Note: the PDK is modified. The flow below ran on IHP SG13G2 with a modified .lib file, in which the cells' delays, pin capacitances and power were randomly rescaled. The results are therefore not those of the original IHP SG13G2. The other PDK files (.lef, .gds, wire RC) are unchanged.

===== src/rtl/fcpu_pkg.sv =====
// Shared types and default constants for the fcpu UART transmitter.
// FCPU_UART_TX_PARITY_EN adds the PARITY state to the frame sequencer.
package fcpu_pkg;

    localparam int UART_CLKS_PER_BIT = 104;
    localparam int UART_FIFO_DEPTH   = 16;

`ifdef FCPU_UART_TX_PARITY_EN
    typedef enum logic [2:0] {
        IDLE   = 3'd0,
        START  = 3'd1,
        DATA   = 3'd2,
        PARITY = 3'd3,
        STOP   = 3'd4
    } uart_tx_state_t;
`else
    typedef enum logic [2:0] {
        IDLE   = 3'd0,
        START  = 3'd1,
        DATA   = 3'd2,
        STOP   = 3'd4
    } uart_tx_state_t;
`endif

endpackage


===== src/rtl/fcpu_uart_fifo.sv =====
// First-word-fall-through transmit FIFO with registered empty and ready flags.
// Pointers carry one extra wrap bit so full and empty are distinguishable.
module fcpu_uart_fifo #(
    parameter int DEPTH = 16,
    parameter int WIDTH = 8
) (
    input  logic             clk,
    input  logic             ck_rst,
    input  logic [WIDTH-1:0] wr_data,
    input  logic             wr_en,
    output logic             wr_ready,
    input  logic             rd_en,
    output logic [WIDTH-1:0] rd_data,
    output logic             empty
);

    localparam int AW = $clog2(DEPTH);

    logic [WIDTH-1:0] mem [DEPTH];
    logic [AW:0]      wr_ptr_q, wr_ptr_d;
    logic [AW:0]      rd_ptr_q, rd_ptr_d;
    logic             empty_q, empty_d;
    logic             ready_q, ready_d;
    logic             push, pop;

    // A pop while full only frees the slot for the next cycle: push is gated by the registered ready.
    always_comb begin
        push     = wr_en && ready_q;
        pop      = rd_en && !empty_q;
        wr_ptr_d = wr_ptr_q + {{AW{1'b0}}, push};
        rd_ptr_d = rd_ptr_q + {{AW{1'b0}}, pop};
        empty_d  = (wr_ptr_d == rd_ptr_d);
        ready_d  = !((wr_ptr_d[AW] != rd_ptr_d[AW]) &&
                     (wr_ptr_d[AW-1:0] == rd_ptr_d[AW-1:0]));
    end

    always_ff @(posedge clk or negedge ck_rst) begin
        if (!ck_rst) begin
            wr_ptr_q <= '0;
            rd_ptr_q <= '0;
            empty_q  <= 1'b1;
            ready_q  <= 1'b0;
        end else begin
            wr_ptr_q <= wr_ptr_d;
            rd_ptr_q <= rd_ptr_d;
            empty_q  <= empty_d;
            ready_q  <= ready_d;
        end
    end

    always_ff @(posedge clk) begin
        if (push) begin
            mem[wr_ptr_q[AW-1:0]] <= wr_data;
        end
    end

    assign rd_data  = mem[rd_ptr_q[AW-1:0]];
    assign wr_ready = ready_q;
    assign empty    = empty_q;

endmodule


===== src/rtl/fcpu_uart_tx.sv =====
// Buffered 8N1 UART transmitter; FCPU_UART_TX_PARITY_EN selects 8E1 framing.
// The line register follows the sequencer state one cycle later, so frames start two edges after acceptance.
module fcpu_uart_tx
    import fcpu_pkg::*;
#(
    parameter int CLKS_PER_BIT = UART_CLKS_PER_BIT,
    parameter int FIFO_DEPTH   = UART_FIFO_DEPTH
) (
    input  logic       clk,
    input  logic       ck_rst,
    input  logic [7:0] tx_data,
    input  logic       tx_valid,
    output logic       tx_ready,
    output logic       tx_busy,
    output logic       uart_rxd_out
);

    localparam int                CNT_W   = $clog2(CLKS_PER_BIT);
    localparam logic [CNT_W-1:0]  CNT_MAX = CNT_W'(CLKS_PER_BIT - 1);

    uart_tx_state_t   state_q, state_d;
    logic [CNT_W-1:0] cnt_q, cnt_d;
    logic [2:0]       bit_q, bit_d;
    logic [7:0]       data_q, data_d;
    logic             txd_q, txd_d;
    logic             busy_q, busy_d;

    logic             fifo_ready;
    logic             fifo_empty;
    logic             fifo_pop;
    logic [7:0]       fifo_rd_data;
    logic             bit_end;

    fcpu_uart_fifo #(
        .DEPTH (FIFO_DEPTH),
        .WIDTH (8)
    ) u_fifo (
        .clk      (clk),
        .ck_rst   (ck_rst),
        .wr_data  (tx_data),
        .wr_en    (tx_valid),
        .wr_ready (fifo_ready),
        .rd_en    (fifo_pop),
        .rd_data  (fifo_rd_data),
        .empty    (fifo_empty)
    );

    always_comb begin
        state_d  = state_q;
        cnt_d    = cnt_q;
        bit_d    = bit_q;
        data_d   = data_q;
        fifo_pop = 1'b0;
        bit_end  = (cnt_q == CNT_MAX);

        if (state_q != IDLE) begin
            cnt_d = bit_end ? '0 : cnt_q + 1'b1;
        end

        case (state_q)
            IDLE: begin
                if (!fifo_empty) begin
                    fifo_pop = 1'b1;
                    data_d   = fifo_rd_data;
                    cnt_d    = '0;
                    state_d  = START;
                end
            end
            START: begin
                if (bit_end) begin
                    bit_d   = 3'd0;
                    state_d = DATA;
                end
            end
            DATA: begin
                if (bit_end) begin
                    if (bit_q == 3'd7) begin
`ifdef FCPU_UART_TX_PARITY_EN
                        state_d = PARITY;
`else
                        state_d = STOP;
`endif
                    end else begin
                        bit_d = bit_q + 3'd1;
                    end
                end
            end
`ifdef FCPU_UART_TX_PARITY_EN
            PARITY: begin
                if (bit_end) begin
                    state_d = STOP;
                end
            end
`endif
            STOP: begin
                // Chain straight into the next start bit when more data is queued.
                if (bit_end) begin
                    if (!fifo_empty) begin
                        fifo_pop = 1'b1;
                        data_d   = fifo_rd_data;
                        state_d  = START;
                    end else begin
                        state_d = IDLE;
                    end
                end
            end
            default: state_d = IDLE;
        endcase
    end

    always_comb begin
        case (state_q)
            START:   txd_d = 1'b0;
            DATA:    txd_d = data_q[bit_q];
`ifdef FCPU_UART_TX_PARITY_EN
            PARITY:  txd_d = ^data_q;
`endif
            default: txd_d = 1'b1;
        endcase
        busy_d = (state_q != IDLE) || !fifo_empty || (tx_valid && fifo_ready);
    end

    always_ff @(posedge clk or negedge ck_rst) begin
        if (!ck_rst) begin
            state_q <= IDLE;
            cnt_q   <= '0;
            bit_q   <= 3'd0;
            data_q  <= 8'h00;
            txd_q   <= 1'b1;
            busy_q  <= 1'b0;
        end else begin
            state_q <= state_d;
            cnt_q   <= cnt_d;
            bit_q   <= bit_d;
            data_q  <= data_d;
            txd_q   <= txd_d;
            busy_q  <= busy_d;
        end
    end

    assign tx_ready     = fifo_ready;
    assign tx_busy      = busy_q;
    assign uart_rxd_out = txd_q;

endmodule

===== config.mk =====
export PLATFORM = ihp-sg13g2
export DESIGN_NAME = fcpu_uart_tx
export DESIGN_NICKNAME = d
export VERILOG_FILES = /design/src/rtl/fcpu_pkg.sv /design/src/rtl/fcpu_uart_fifo.sv /design/src/rtl/fcpu_uart_tx.sv
export SDC_FILE = /design/constraint.sdc
export NUM_CORES = 1
export LEC_CHECK = 0
export BUFFER_PORTS_ARGS = -buffer_cell sg13g2_buf_2
export CAP_MARGIN = 20
export CORE_ASPECT_RATIO = 2
export CORE_MARGIN = 18
export CORE_UTILIZATION = 45
export DETAILED_ROUTE_END_ITERATION = 10
export GPL_TIMING_DRIVEN = 1
export LIB_FILES = /design/modified/sg13g2_stdcell_typ_1p20V_25C.lib
export MAX_ROUTING_LAYER = Metal4
export SETUP_SLACK_MARGIN = 0.02
export SLEW_MARGIN = 20
export SYNTH_ARGS = -nofsm -noshare
export SYNTH_HDL_FRONTEND = slang
export SYNTH_SLANG_ARGS = --single-unit

===== constraint.sdc =====
create_clock -name clk -period 1.7 [get_ports clk]
set_clock_uncertainty 0.05 [all_clocks]
set_input_delay 0.085 -clock clk [delete_from_list [all_inputs] [get_ports clk]]
set_output_delay 0.085 -clock clk [all_outputs]
set_load 0.05 [all_outputs]

===== ihp-sg13g2_excerpts/config.mk =====
# Excerpt of ihp-sg13g2/config.mk
# A value set with ?= is a default, which the design's own settings replace.
export DONT_USE_CELLS += \
sg13g2_lgcp_1 \
sg13g2_sighold \
sg13g2_slgcp_1 \
sg13g2_dfrbp_2
export CORE_MARGIN ?= 17.5
export PLACE_DENSITY ?= 0.65
export MIN_ROUTING_LAYER    ?= Metal2
export MAX_ROUTING_LAYER    ?= Metal5

===== ihp-sg13g2_excerpts/tech.lef =====
# Excerpt of ihp-sg13g2/lef/sg13g2_tech.lef
LAYER Metal2
  TYPE ROUTING ;
  DIRECTION VERTICAL ;
  PITCH 0.48 ;
  WIDTH 0.20 ;
END Metal2
LAYER Metal3
  TYPE ROUTING ;
  DIRECTION HORIZONTAL ;
  PITCH 0.42 ;
  WIDTH 0.20 ;
END Metal3
LAYER Metal4
  TYPE ROUTING ;
  DIRECTION VERTICAL ;
  PITCH 0.48 ;
  WIDTH 0.20 ;
END Metal4
LAYER Metal5
  TYPE ROUTING ;
  DIRECTION HORIZONTAL ;
  PITCH 0.42 ;
  WIDTH 0.20 ;
END Metal5
# Excerpt of ihp-sg13g2/lef/sg13g2_stdcell.lef
SITE CoreSite
  CLASS CORE ;
  SIZE 0.48 BY 3.78 ;
END CoreSite

===== ihp-sg13g2_excerpts/setRC.tcl =====
# Excerpt of ihp-sg13g2/setRC.tcl
# Resistance in kohm and capacitance in pF, per um of wire. Final timing uses extracted values instead.
set_layer_rc -layer Metal2 -resistance 2.53519E-03 -capacitance 1.69121E-04
set_layer_rc -layer Metal3 -resistance 1.54329E-03 -capacitance 1.82832E-04
set_layer_rc -layer Metal4 -resistance 6.31424E-04 -capacitance 1.66454E-04
set_layer_rc -layer Metal5 -resistance 6.84051E-04 -capacitance 8.57431E-05
set_wire_rc -signal -resistance 2.07259E-03 -capacitance 1.73072E-04
set_wire_rc -clock -resistance 2.48603E-03 -capacitance 1.44812E-04

===== ihp-sg13g2_excerpts/modified/cells.lib =====
/* modified .lib (not the original values) */
/* An excerpt, not the whole library; the values are the modified ones that the flow read. Cells:
   for some kinds of gate, the type with the most instances after synthesis. Some cells of the worst
   setup path after synthesis are included. Some of that path's arcs have their delay table, with
   only the index points near the path's slews and loads. Where several tables fit an arc's edges,
   the slowest sets its delay; tables that set no delay on this path are left out. The other tables
   are samples, cut to their first index points. Other cells, attributes and tables are omitted. */
/* /design/modified/sg13g2_stdcell_typ_1p20V_25C.lib (modified) */
library (sg13g2_stdcell_typ_1p20V_25C) {
  delay_model : table_lookup;
  capacitive_load_unit (1,pf);
  leakage_power_unit : "1pW";
  time_unit : "1ns";
  voltage_unit : "1V";
  nom_voltage : 1.2;
  power_lut_template (POWER_7x7ds1) {
    variable_1 : input_transition_time;
    variable_2 : total_output_net_capacitance;
  }
  lu_table_template (TIMING_DELAY_7x7ds1) {
    variable_1 : input_net_transition;
    variable_2 : total_output_net_capacitance;
  }
  power_lut_template (passive_POWER_7x1ds1) {
    variable_1 : input_transition_time;
  }
  cell (sg13g2_a21oi_1) {
    area : 9.072;
    cell_leakage_power : 62.9624;
    pin (Y) {
      direction : "output";
      function : "!((A1*A2)+B1)";
      timing () {
        related_pin : "A1";
        timing_sense : negative_unate;
        timing_type : combinational;
        cell_rise (TIMING_DELAY_7x7ds1) {
          index_1 ("0.0186, 0.0966, 0.174");
          index_2 ("0.001, 0.0234");
          values ( \
            "0.0314298, 0.119731", \
            "0.048674, 0.141479", \
            "0.0581135, 0.159763" \
          );
        }
      }
    }
    pin (A1) {
      direction : "input";
      capacitance : 0.00319476;
    }
    pin (A2) {
      direction : "input";
      capacitance : 0.00323246;
    }
    pin (B1) {
      direction : "input";
      capacitance : 0.00305099;
    }
  }
  cell (sg13g2_and2_1) {
    area : 9.072;
    cell_leakage_power : 55.044;
    pin (X) {
      direction : "output";
      function : "(A*B)";
      timing () {
        related_pin : "A";
        timing_sense : positive_unate;
        timing_type : combinational;
        cell_rise (TIMING_DELAY_7x7ds1) {
          index_1 ("0.0186, 0.0966");
          index_2 ("0.001, 0.0234, 0.039");
          values ( \
            "0.0662975, 0.135082, 0.178785", \
            "0.0984872, 0.168245, 0.211872" \
          );
        }
      }
    }
    pin (A) {
      direction : "input";
      capacitance : 0.00289852;
    }
    pin (B) {
      direction : "input";
      capacitance : 0.00289118;
    }
  }
  cell (sg13g2_buf_1) {
    area : 7.2576;
    cell_leakage_power : 52.9522;
    pin (X) {
      direction : "output";
      function : "A";
      internal_power () {
        related_pin : "A";
        rise_power (POWER_7x7ds1) {
          index_1 ("0.0186, 0.0966, 0.174");
          index_2 ("0.001, 0.0234, 0.039");
          values ( \
            "0.0073716, 0.0079005, 0.00788692", \
            "0.00702153, 0.00745505, 0.00755412", \
            "0.00707054, 0.00738857, 0.00739969" \
          );
        }
      }
    }
    pin (A) {
      direction : "input";
      capacitance : 0.00294241;
    }
  }
  cell (sg13g2_buf_4) {
    area : 14.5152;
    pin (X) {
      direction : "output";
      function : "A";
      timing () {
        related_pin : "A";
        timing_sense : positive_unate;
        timing_type : combinational;
        cell_fall (TIMING_DELAY_7x7ds1) {
          index_1 ("0.0186, 0.0966");
          index_2 ("0.001, 0.0936, 0.156");
          values ( \
            "0.0611957, 0.124113, 0.158818", \
            "0.0978482, 0.161754, 0.196612" \
          );
        }
      }
    }
    pin (A) {
      direction : "input";
      capacitance : 0.00481279;
    }
  }
  cell (sg13g2_dfrbpq_1) {
    area : 48.9888;
    cell_leakage_power : 204.206;
    pin (Q) {
      direction : "output";
      function : "IQ";
      timing () {
        related_pin : "CLK";
        timing_sense : non_unate;
        timing_type : rising_edge;
        cell_rise (TIMING_DELAY_7x7ds1) {
          index_1 ("0.0186, 0.0966");
          index_2 ("0.001, 0.0234");
          values ( \
            "0.156312, 0.221556", \
            "0.193883, 0.259702" \
          );
        }
      }
    }
    pin (CLK) {
      direction : "input";
      capacitance : 0.00304665;
      internal_power () {
        rise_power (passive_POWER_7x1ds1) {
          index_1 ("0.0186, 0.0966, 0.174");
          values ( \
            "0.0119305, 0.0115133, 0.0115419" \
          );
        }
      }
    }
    pin (D) {
      direction : "input";
      capacitance : 0.00156158;
    }
    pin (RESET_B) {
      direction : "input";
      capacitance : 0.00559533;
    }
    ff (IQ,IQN) {
      clear : "RESET_B'";
      clocked_on : "CLK";
      next_state : "D";
    }
  }
  cell (sg13g2_inv_1) {
    area : 5.4432;
    cell_leakage_power : 44.1022;
    pin (Y) {
      direction : "output";
      function : "!(A)";
      timing () {
        related_pin : "A";
        timing_sense : negative_unate;
        timing_type : combinational;
        cell_rise (TIMING_DELAY_7x7ds1) {
          index_1 ("0.0186, 0.0966");
          index_2 ("0.001, 0.0234");
          values ( \
            "0.0220042, 0.0908397", \
            "0.0426217, 0.136296" \
          );
        }
      }
    }
    pin (A) {
      direction : "input";
      capacitance : 0.00341227;
    }
  }
  cell (sg13g2_mux2_1) {
    area : 18.144;
    cell_leakage_power : 135.486;
    pin (X) {
      direction : "output";
      function : "(!S*A0)+(S*A1)";
      timing () {
        related_pin : "A0";
        timing_sense : positive_unate;
        timing_type : combinational;
        cell_rise (TIMING_DELAY_7x7ds1) {
          index_1 ("0.0186, 0.0966, 0.174");
          index_2 ("0.001, 0.0234");
          values ( \
            "0.0660981, 0.125182", \
            "0.0958103, 0.155173", \
            "0.116029, 0.176139" \
          );
        }
      }
      internal_power () {
        related_pin : "S";
        rise_power (POWER_7x7ds1) {
          index_1 ("0.0186, 0.0966, 0.174");
          index_2 ("0.001, 0.0234, 0.039");
          values ( \
            "0.0160659, 0.0167395, 0.0167882", \
            "0.0159042, 0.0165437, 0.0166471", \
            "0.015849, 0.0163632, 0.0164722" \
          );
        }
      }
    }
    pin (A0) {
      direction : "input";
      capacitance : 0.00247469;
    }
    pin (A1) {
      direction : "input";
      capacitance : 0.0025673;
    }
    pin (S) {
      direction : "input";
      capacitance : 0.00449478;
    }
  }
  cell (sg13g2_nand2_1) {
    area : 7.2576;
    cell_leakage_power : 49.5598;
    pin (Y) {
      direction : "output";
      function : "!(A*B)";
    }
    pin (A) {
      direction : "input";
      capacitance : 0.00259734;
    }
    pin (B) {
      direction : "input";
      capacitance : 0.00268031;
    }
  }
  cell (sg13g2_nand3_1) {
    area : 9.072;
    pin (Y) {
      direction : "output";
      function : "!(A*B*C)";
      timing () {
        related_pin : "C";
        timing_sense : negative_unate;
        timing_type : combinational;
        cell_fall (TIMING_DELAY_7x7ds1) {
          index_1 ("0.0186, 0.0966");
          index_2 ("0.001, 0.0234");
          values ( \
            "0.0394343, 0.132834", \
            "0.0571961, 0.154396" \
          );
        }
      }
    }
    pin (A) {
      direction : "input";
      capacitance : 0.00259179;
    }
    pin (B) {
      direction : "input";
      capacitance : 0.00270854;
    }
    pin (C) {
      direction : "input";
      capacitance : 0.00268125;
    }
  }
  cell (sg13g2_nor2_1) {
    area : 7.2576;
    cell_leakage_power : 50.5833;
    pin (Y) {
      direction : "output";
      function : "!(A+B)";
    }
    pin (A) {
      direction : "input";
      capacitance : 0.0031319;
    }
    pin (B) {
      direction : "input";
      capacitance : 0.00300663;
    }
  }
  cell (sg13g2_nor3_2) {
    area : 16.3296;
    pin (Y) {
      direction : "output";
      function : "!(A+B+C)";
      timing () {
        related_pin : "B";
        timing_sense : negative_unate;
        timing_type : combinational;
        cell_rise (TIMING_DELAY_7x7ds1) {
          index_1 ("0.0186, 0.0966, 0.174, 0.3294");
          index_2 ("0.001, 0.0468, 0.078");
          values ( \
            "0.0640505, 0.266701, 0.402579", \
            "0.0883512, 0.295503, 0.431917", \
            "0.102767, 0.321428, 0.458103", \
            "0.120599, 0.370929, 0.510948" \
          );
        }
      }
    }
    pin (A) {
      direction : "input";
      capacitance : 0.00593248;
    }
    pin (B) {
      direction : "input";
      capacitance : 0.00592435;
    }
    pin (C) {
      direction : "input";
      capacitance : 0.00573901;
    }
  }
  cell (sg13g2_o21ai_1) {
    area : 9.072;
    cell_leakage_power : 82.316;
    pin (Y) {
      direction : "output";
      function : "!((A1+A2)*B1)";
      timing () {
        related_pin : "A2";
        timing_sense : negative_unate;
        timing_type : combinational;
        cell_fall (TIMING_DELAY_7x7ds1) {
          index_1 ("0.174, 0.3294");
          index_2 ("0.001, 0.0234");
          values ( \
            "0.0617225, 0.162075", \
            "0.0740475, 0.200251" \
          );
        }
      }
    }
    pin (A1) {
      direction : "input";
      capacitance : 0.00306811;
    }
    pin (A2) {
      direction : "input";
      capacitance : 0.00303995;
    }
    pin (B1) {
      direction : "input";
      capacitance : 0.00292076;
    }
  }
  cell (sg13g2_or2_1) {
    area : 9.072;
    cell_leakage_power : 76.9797;
    pin (X) {
      direction : "output";
      function : "(A+B)";
      timing () {
        related_pin : "A";
        timing_sense : positive_unate;
        timing_type : combinational;
        cell_rise (TIMING_DELAY_7x7ds1) {
          index_1 ("0.0186, 0.0966");
          index_2 ("0.001, 0.0234, 0.039");
          values ( \
            "0.0496027, 0.10766, 0.145881", \
            "0.0823068, 0.140825, 0.179092" \
          );
        }
      }
    }
    pin (A) {
      direction : "input";
      capacitance : 0.00227125;
    }
    pin (B) {
      direction : "input";
      capacitance : 0.00211335;
    }
  }
  cell (sg13g2_tiehi) {
    area : 7.2576;
    cell_leakage_power : 20.9038;
    pin (L_HI) {
      direction : "output";
      function : "1";
    }
  }
  cell (sg13g2_xnor2_1) {
    area : 14.5152;
    cell_leakage_power : 103.227;
    pin (Y) {
      direction : "output";
      function : "!(A^B)";
      timing () {
        related_pin : "B";
        timing_sense : positive_unate;
        timing_type : combinational;
        when : "A";
        cell_rise (TIMING_DELAY_7x7ds1) {
          index_1 ("0.0186, 0.0966, 0.174");
          index_2 ("0.001, 0.0234");
          values ( \
            "0.0619454, 0.122755", \
            "0.0913012, 0.153482", \
            "0.110728, 0.173723" \
          );
        }
      }
    }
    pin (A) {
      direction : "input";
      capacitance : 0.00545314;
    }
    pin (B) {
      direction : "input";
      capacitance : 0.00493566;
    }
  }
}

The following results are with the modified .lib, not the original.
## Cells and area after synthesis, for the excerpt's cell types

Cells by type:

| library cell | count | area (um^2) |
|---|---|---|
| dfrbpq_1 | 163 | 7985.2 |
| mux2_1 | 142 | 2576.4 |
| buf_1 | 47 | 341.1 |
| o21ai_1 | 33 | 299.4 |
| nor2_1 | 23 | 166.9 |
| nand2_1 | 16 | 116.1 |
| inv_1 | 13 | 70.8 |
| xnor2_1 | 12 | 174.2 |
| a21oi_1 | 11 | 99.8 |
| or2_1 | 8 | 72.6 |
| and2_1 | 5 | 45.4 |
| nand3_1 | 4 | 36.3 |
| nor3_2 | 2 | 32.7 |
| buf_4 | 1 | 14.5 |
| tiehi | 1 | 7.3 |
| other types (15) | 81 | 1805.1 |
| total | 562 | 13843.6 |

## Cell delays on the worst setup path before layout

Ideal clock, no wire load.

- Path type: flip-flop to flip-flop
- Clock arrival at the launching flip-flop: 0.0000 ns

Arc by arc:

| library cell | pins | edges | input transition (ns) | load (pF) | arc delay (ns) |
|---|---|---|---|---|---|
| dfrbpq_1 | CLK->Q | rise->rise | 0.0000 | 0.0173 | 0.1947 |
| nand4_1 | B->Y | rise->fall | 0.0797 | 0.0132 | 0.1318 |
| nor3_2 | B->Y | fall->rise | 0.1251 | 0.0268 | 0.2126 |
| o21ai_1 | A2->Y | rise->fall | 0.2039 | 0.0077 | 0.0954 |
| buf_4 | A->X | fall->fall | 0.0628 | 0.0373 | 0.1068 |
| nor3_2 | B->Y | fall->rise | 0.0430 | 0.0050 | 0.0893 |
| xnor2_1 | B->Y | rise->rise | 0.0750 | 0.0065 | 0.0984 |
| xnor2_1 | B->Y | rise->rise | 0.0848 | 0.0056 | 0.0995 |
| nand3_1 | C->Y | rise->fall | 0.0776 | 0.0016 | 0.0553 |

- Data arrival time: 1.0838 ns
- Data required time: 1.5273 ns
- Setup slack: 0.4435 ns

The following results are with the modified .lib, not the original.
==> metrics.txt <==
status finished, violations left; failing checks fanout limit; Final min period around 1400 ps; Routed WL roughly 23 mm; count of warnings emitted by yosys 1; CTS root buffer buf_8; max-fanout violation count 1; unrepaired setup endpoints after global routing no; clock slew at reported path FFs roughly 30 ps; Cell Pwr Density around 1000 mW/mm2; Critical Path AT roughly 1600 ps; crit end category flop; die area 0.0455 mm2; core area around 0.030 mm2; period utilisation layout 0.803; CP Max Fanout 6; Die Y 284 um; IO Port Bufs 13; critical path class flop to flop; Post-Route Setup TNS 0 ps; Cell Rows 65; worst endpoint required time 1930 ps; Max VDD drop between 0.01 and 0.015 V; WL Metal2 approximately 14 mm; grt total ovfl 0; Post-DRT Antenna Nets 0; vias per inst roughly 6.3; HP Class input pin to flop; GP Congestion around 0.57; Cells after Synth around 560; Max-slew headroom 0.845; clk buf depth 3; vias in the first global route ~5200; Vias a little under 5000; DP HPWL around 17 mm; biggest area consumer among synthesized cells dfrbpq_1; first-pass GRT wire length between 30 and 40 mm; sequential area share after synthesis 0.577; Fmax 732 MHz; Max-Cap Viols 0; # diodes 0; final worst setup slack between 300 and 400 ps; Tap Cells 0; CTS tree built; Yosys reg bits between 150 and 200; synthesized area per cell approximately 25 um2; Worst Reg-to-Reg Cells 7; starting density of the core 0.457; Iter 0 DRT Violations about 240; DR WL/cell 29.6 um; Nets slightly below 800; total CTS buffers 49; ports placed on the boundary 14; synth top area cells dfrbpq_1 (58%), mux2_1 (19%), mux4_1 (9.4%); die width approximately 160 um; Clock Latency Late Sink 400 ps; share of cells above drive strength 1 0.0932; total design power roughly 16 mW; Lkg Pwr around 370 nW; dpl ws approximately 340 ps; cell depth of the worst min-delay path 3; Worst-Margin Slew 388 ps; clock sink count 163; Metal4 WL 635 um; Synth top area share 0.577; Area growth, synth to finish 20.9%; WHS around 170 ps; Final Hold Viols 0; Tot GR Track Use 0.0985; Slew Viols, Final 0; initial antenna violation count 0; Final Setup Violations 0; Metal3 wire len approximately 8.6 mm; Synth Cell Area around 0.014 mm2; number of H-tree levels 5; largest net degree at the start of global routing 17; DRC errors left 0; first drt pass iteration count 5; CP Launch Type flop; Layout Utilization 0.552; Yosys cell types 30
where the power goes:
group          total [mW]  internal, mW  switching [mW]
clock                5.11          3.66            1.45
sequential           8.30          7.81           0.495
combinational        2.97          2.27           0.700
total                16.4          13.7            2.65
final cells by class:
type	instances	area, um2
clock buffers	52	1530
fillers	1551	13600
inverters	14	78.0
multi-input cells	336	5420
flip-flops and latches	163	7990
tie cells	128	929
repair buffers	90	795
worst paths after layout:
kind / startpoint / to / slack (ps)
setup / recovery: cnt_q[0] / u_fifo.empty / 330
hold / removal: tx_data[7] / u_fifo.mem[0][7] / 170
setup reg to reg: cnt_q[0] / u_fifo.empty / 330
hold reg to reg: data_q[1] / data_q[1] / 230
max in group asynchronous: ck_rst / uart_rxd_out / 850
min in group asynchronous: ck_rst / cnt_q[4] / 180
cell usage after synthesis (all sizes together):
| cell type | count |
|---|---|
| nor2 | 23 |
| and2 | 5 |
| nand2b | 10 |
| mux4 | 34 |
| o21ai | 33 |
| xor2 | 4 |
| xnor2 | 12 |
| nand2 | 17 |
| a21o | 1 |
| tiehi | 1 |
| a22oi | 7 |
| or2 | 8 |
| dfrbpq | 163 |
| nor2b | 3 |
| nor4 | 5 |
| nand3b | 4 |
| nand3 | 4 |
| inv | 14 |
| mux2 | 142 |
| nor3 | 5 |
| a21oi | 11 |
| and3 | 1 |
| nand4 | 5 |
| and4 | 1 |
| or3 | 1 |
| buf | 48 |
stage by stage:
step / instances / area, um2
after floorplan: 689 / 14800
after CTS: 783 / 16700
after detailed placement: 721 / 15000
final: 783 / 16700
after global routing: 783 / 16700
after global placement: 721 / 15000
worst max-delay path, stage by stage, from the launching register on:
cell      delay [ps]
dfrbpq_1         220
nand4_1          160
nor3_2           140
o21ai_1          160
nor4_1           190
xnor2_1          140
xnor2_1          120
nand3_1           60
layout by cell type (no fill, tap or decap):
cell and count:
dfrbpq_1 163, mux2_1 142, tiehi 128, buf_1 63
mux4_1 34, buf_8 34, o21ai_1 33, nor2_1 23
buf_2 18, nand2_1 16, buf_16 16, inv_1 13
xnor2_1 12, a21oi_1 11, nand2b_1 10, dlygate4sd3_1 10
or2_1 8, a22oi_1 7, nand4_1 5, and2_1 5
nor4_1 5, nand3_1 4, xor2_1 4, nand3b_1 4
nor3_1 3, nor2b_1 3, nor3_2 2, nand2_2 1
inv_2 1, and3_1 1, or3_1 1, a21o_1 1
and4_1 1, buf_4 1
routing by layer:
metal	track usage	vias to the layer above	part of all wire
Metal1	-	2508	-
Metal2	0.205	2281	0.60
Metal3	0.0911	107	0.37
Metal4	0.00129	0	0.027
Metal5	-	-	0
cell families (layout without fill, tap and decap cells):
logic type,Yosys count,in the layout,synth area share
other,1,128,0.000524
multiplexers,176,176,0.280
AND/OR/NAND/NOR,92,92,0.0596
flip-flops,163,163,0.577
XOR/XNOR,16,16,0.0168
AO/OA/AOI/OAI,52,52,0.0352
buffers and inverters,62,156,0.0313
flip-flops by register name, summed over array words and instances (netlist names):
register and flops:
u_fifo.mem 128, data_q 8, cnt_q 7, u_fifo.rd_ptr_q 5, u_fifo.wr_ptr_q 5, bit_q 3, state_q 3, tx_busy 1
u_fifo.empty 1, u_fifo.wr_ready 1, uart_rxd_out 1
what timing repair did:
action,CTS,global route
endpoints found under the hold margin,109,0
gates resized for setup,0,0
hold buffers,10,0
setup buffers,0,0
Power figures use the tool's default switching activity.
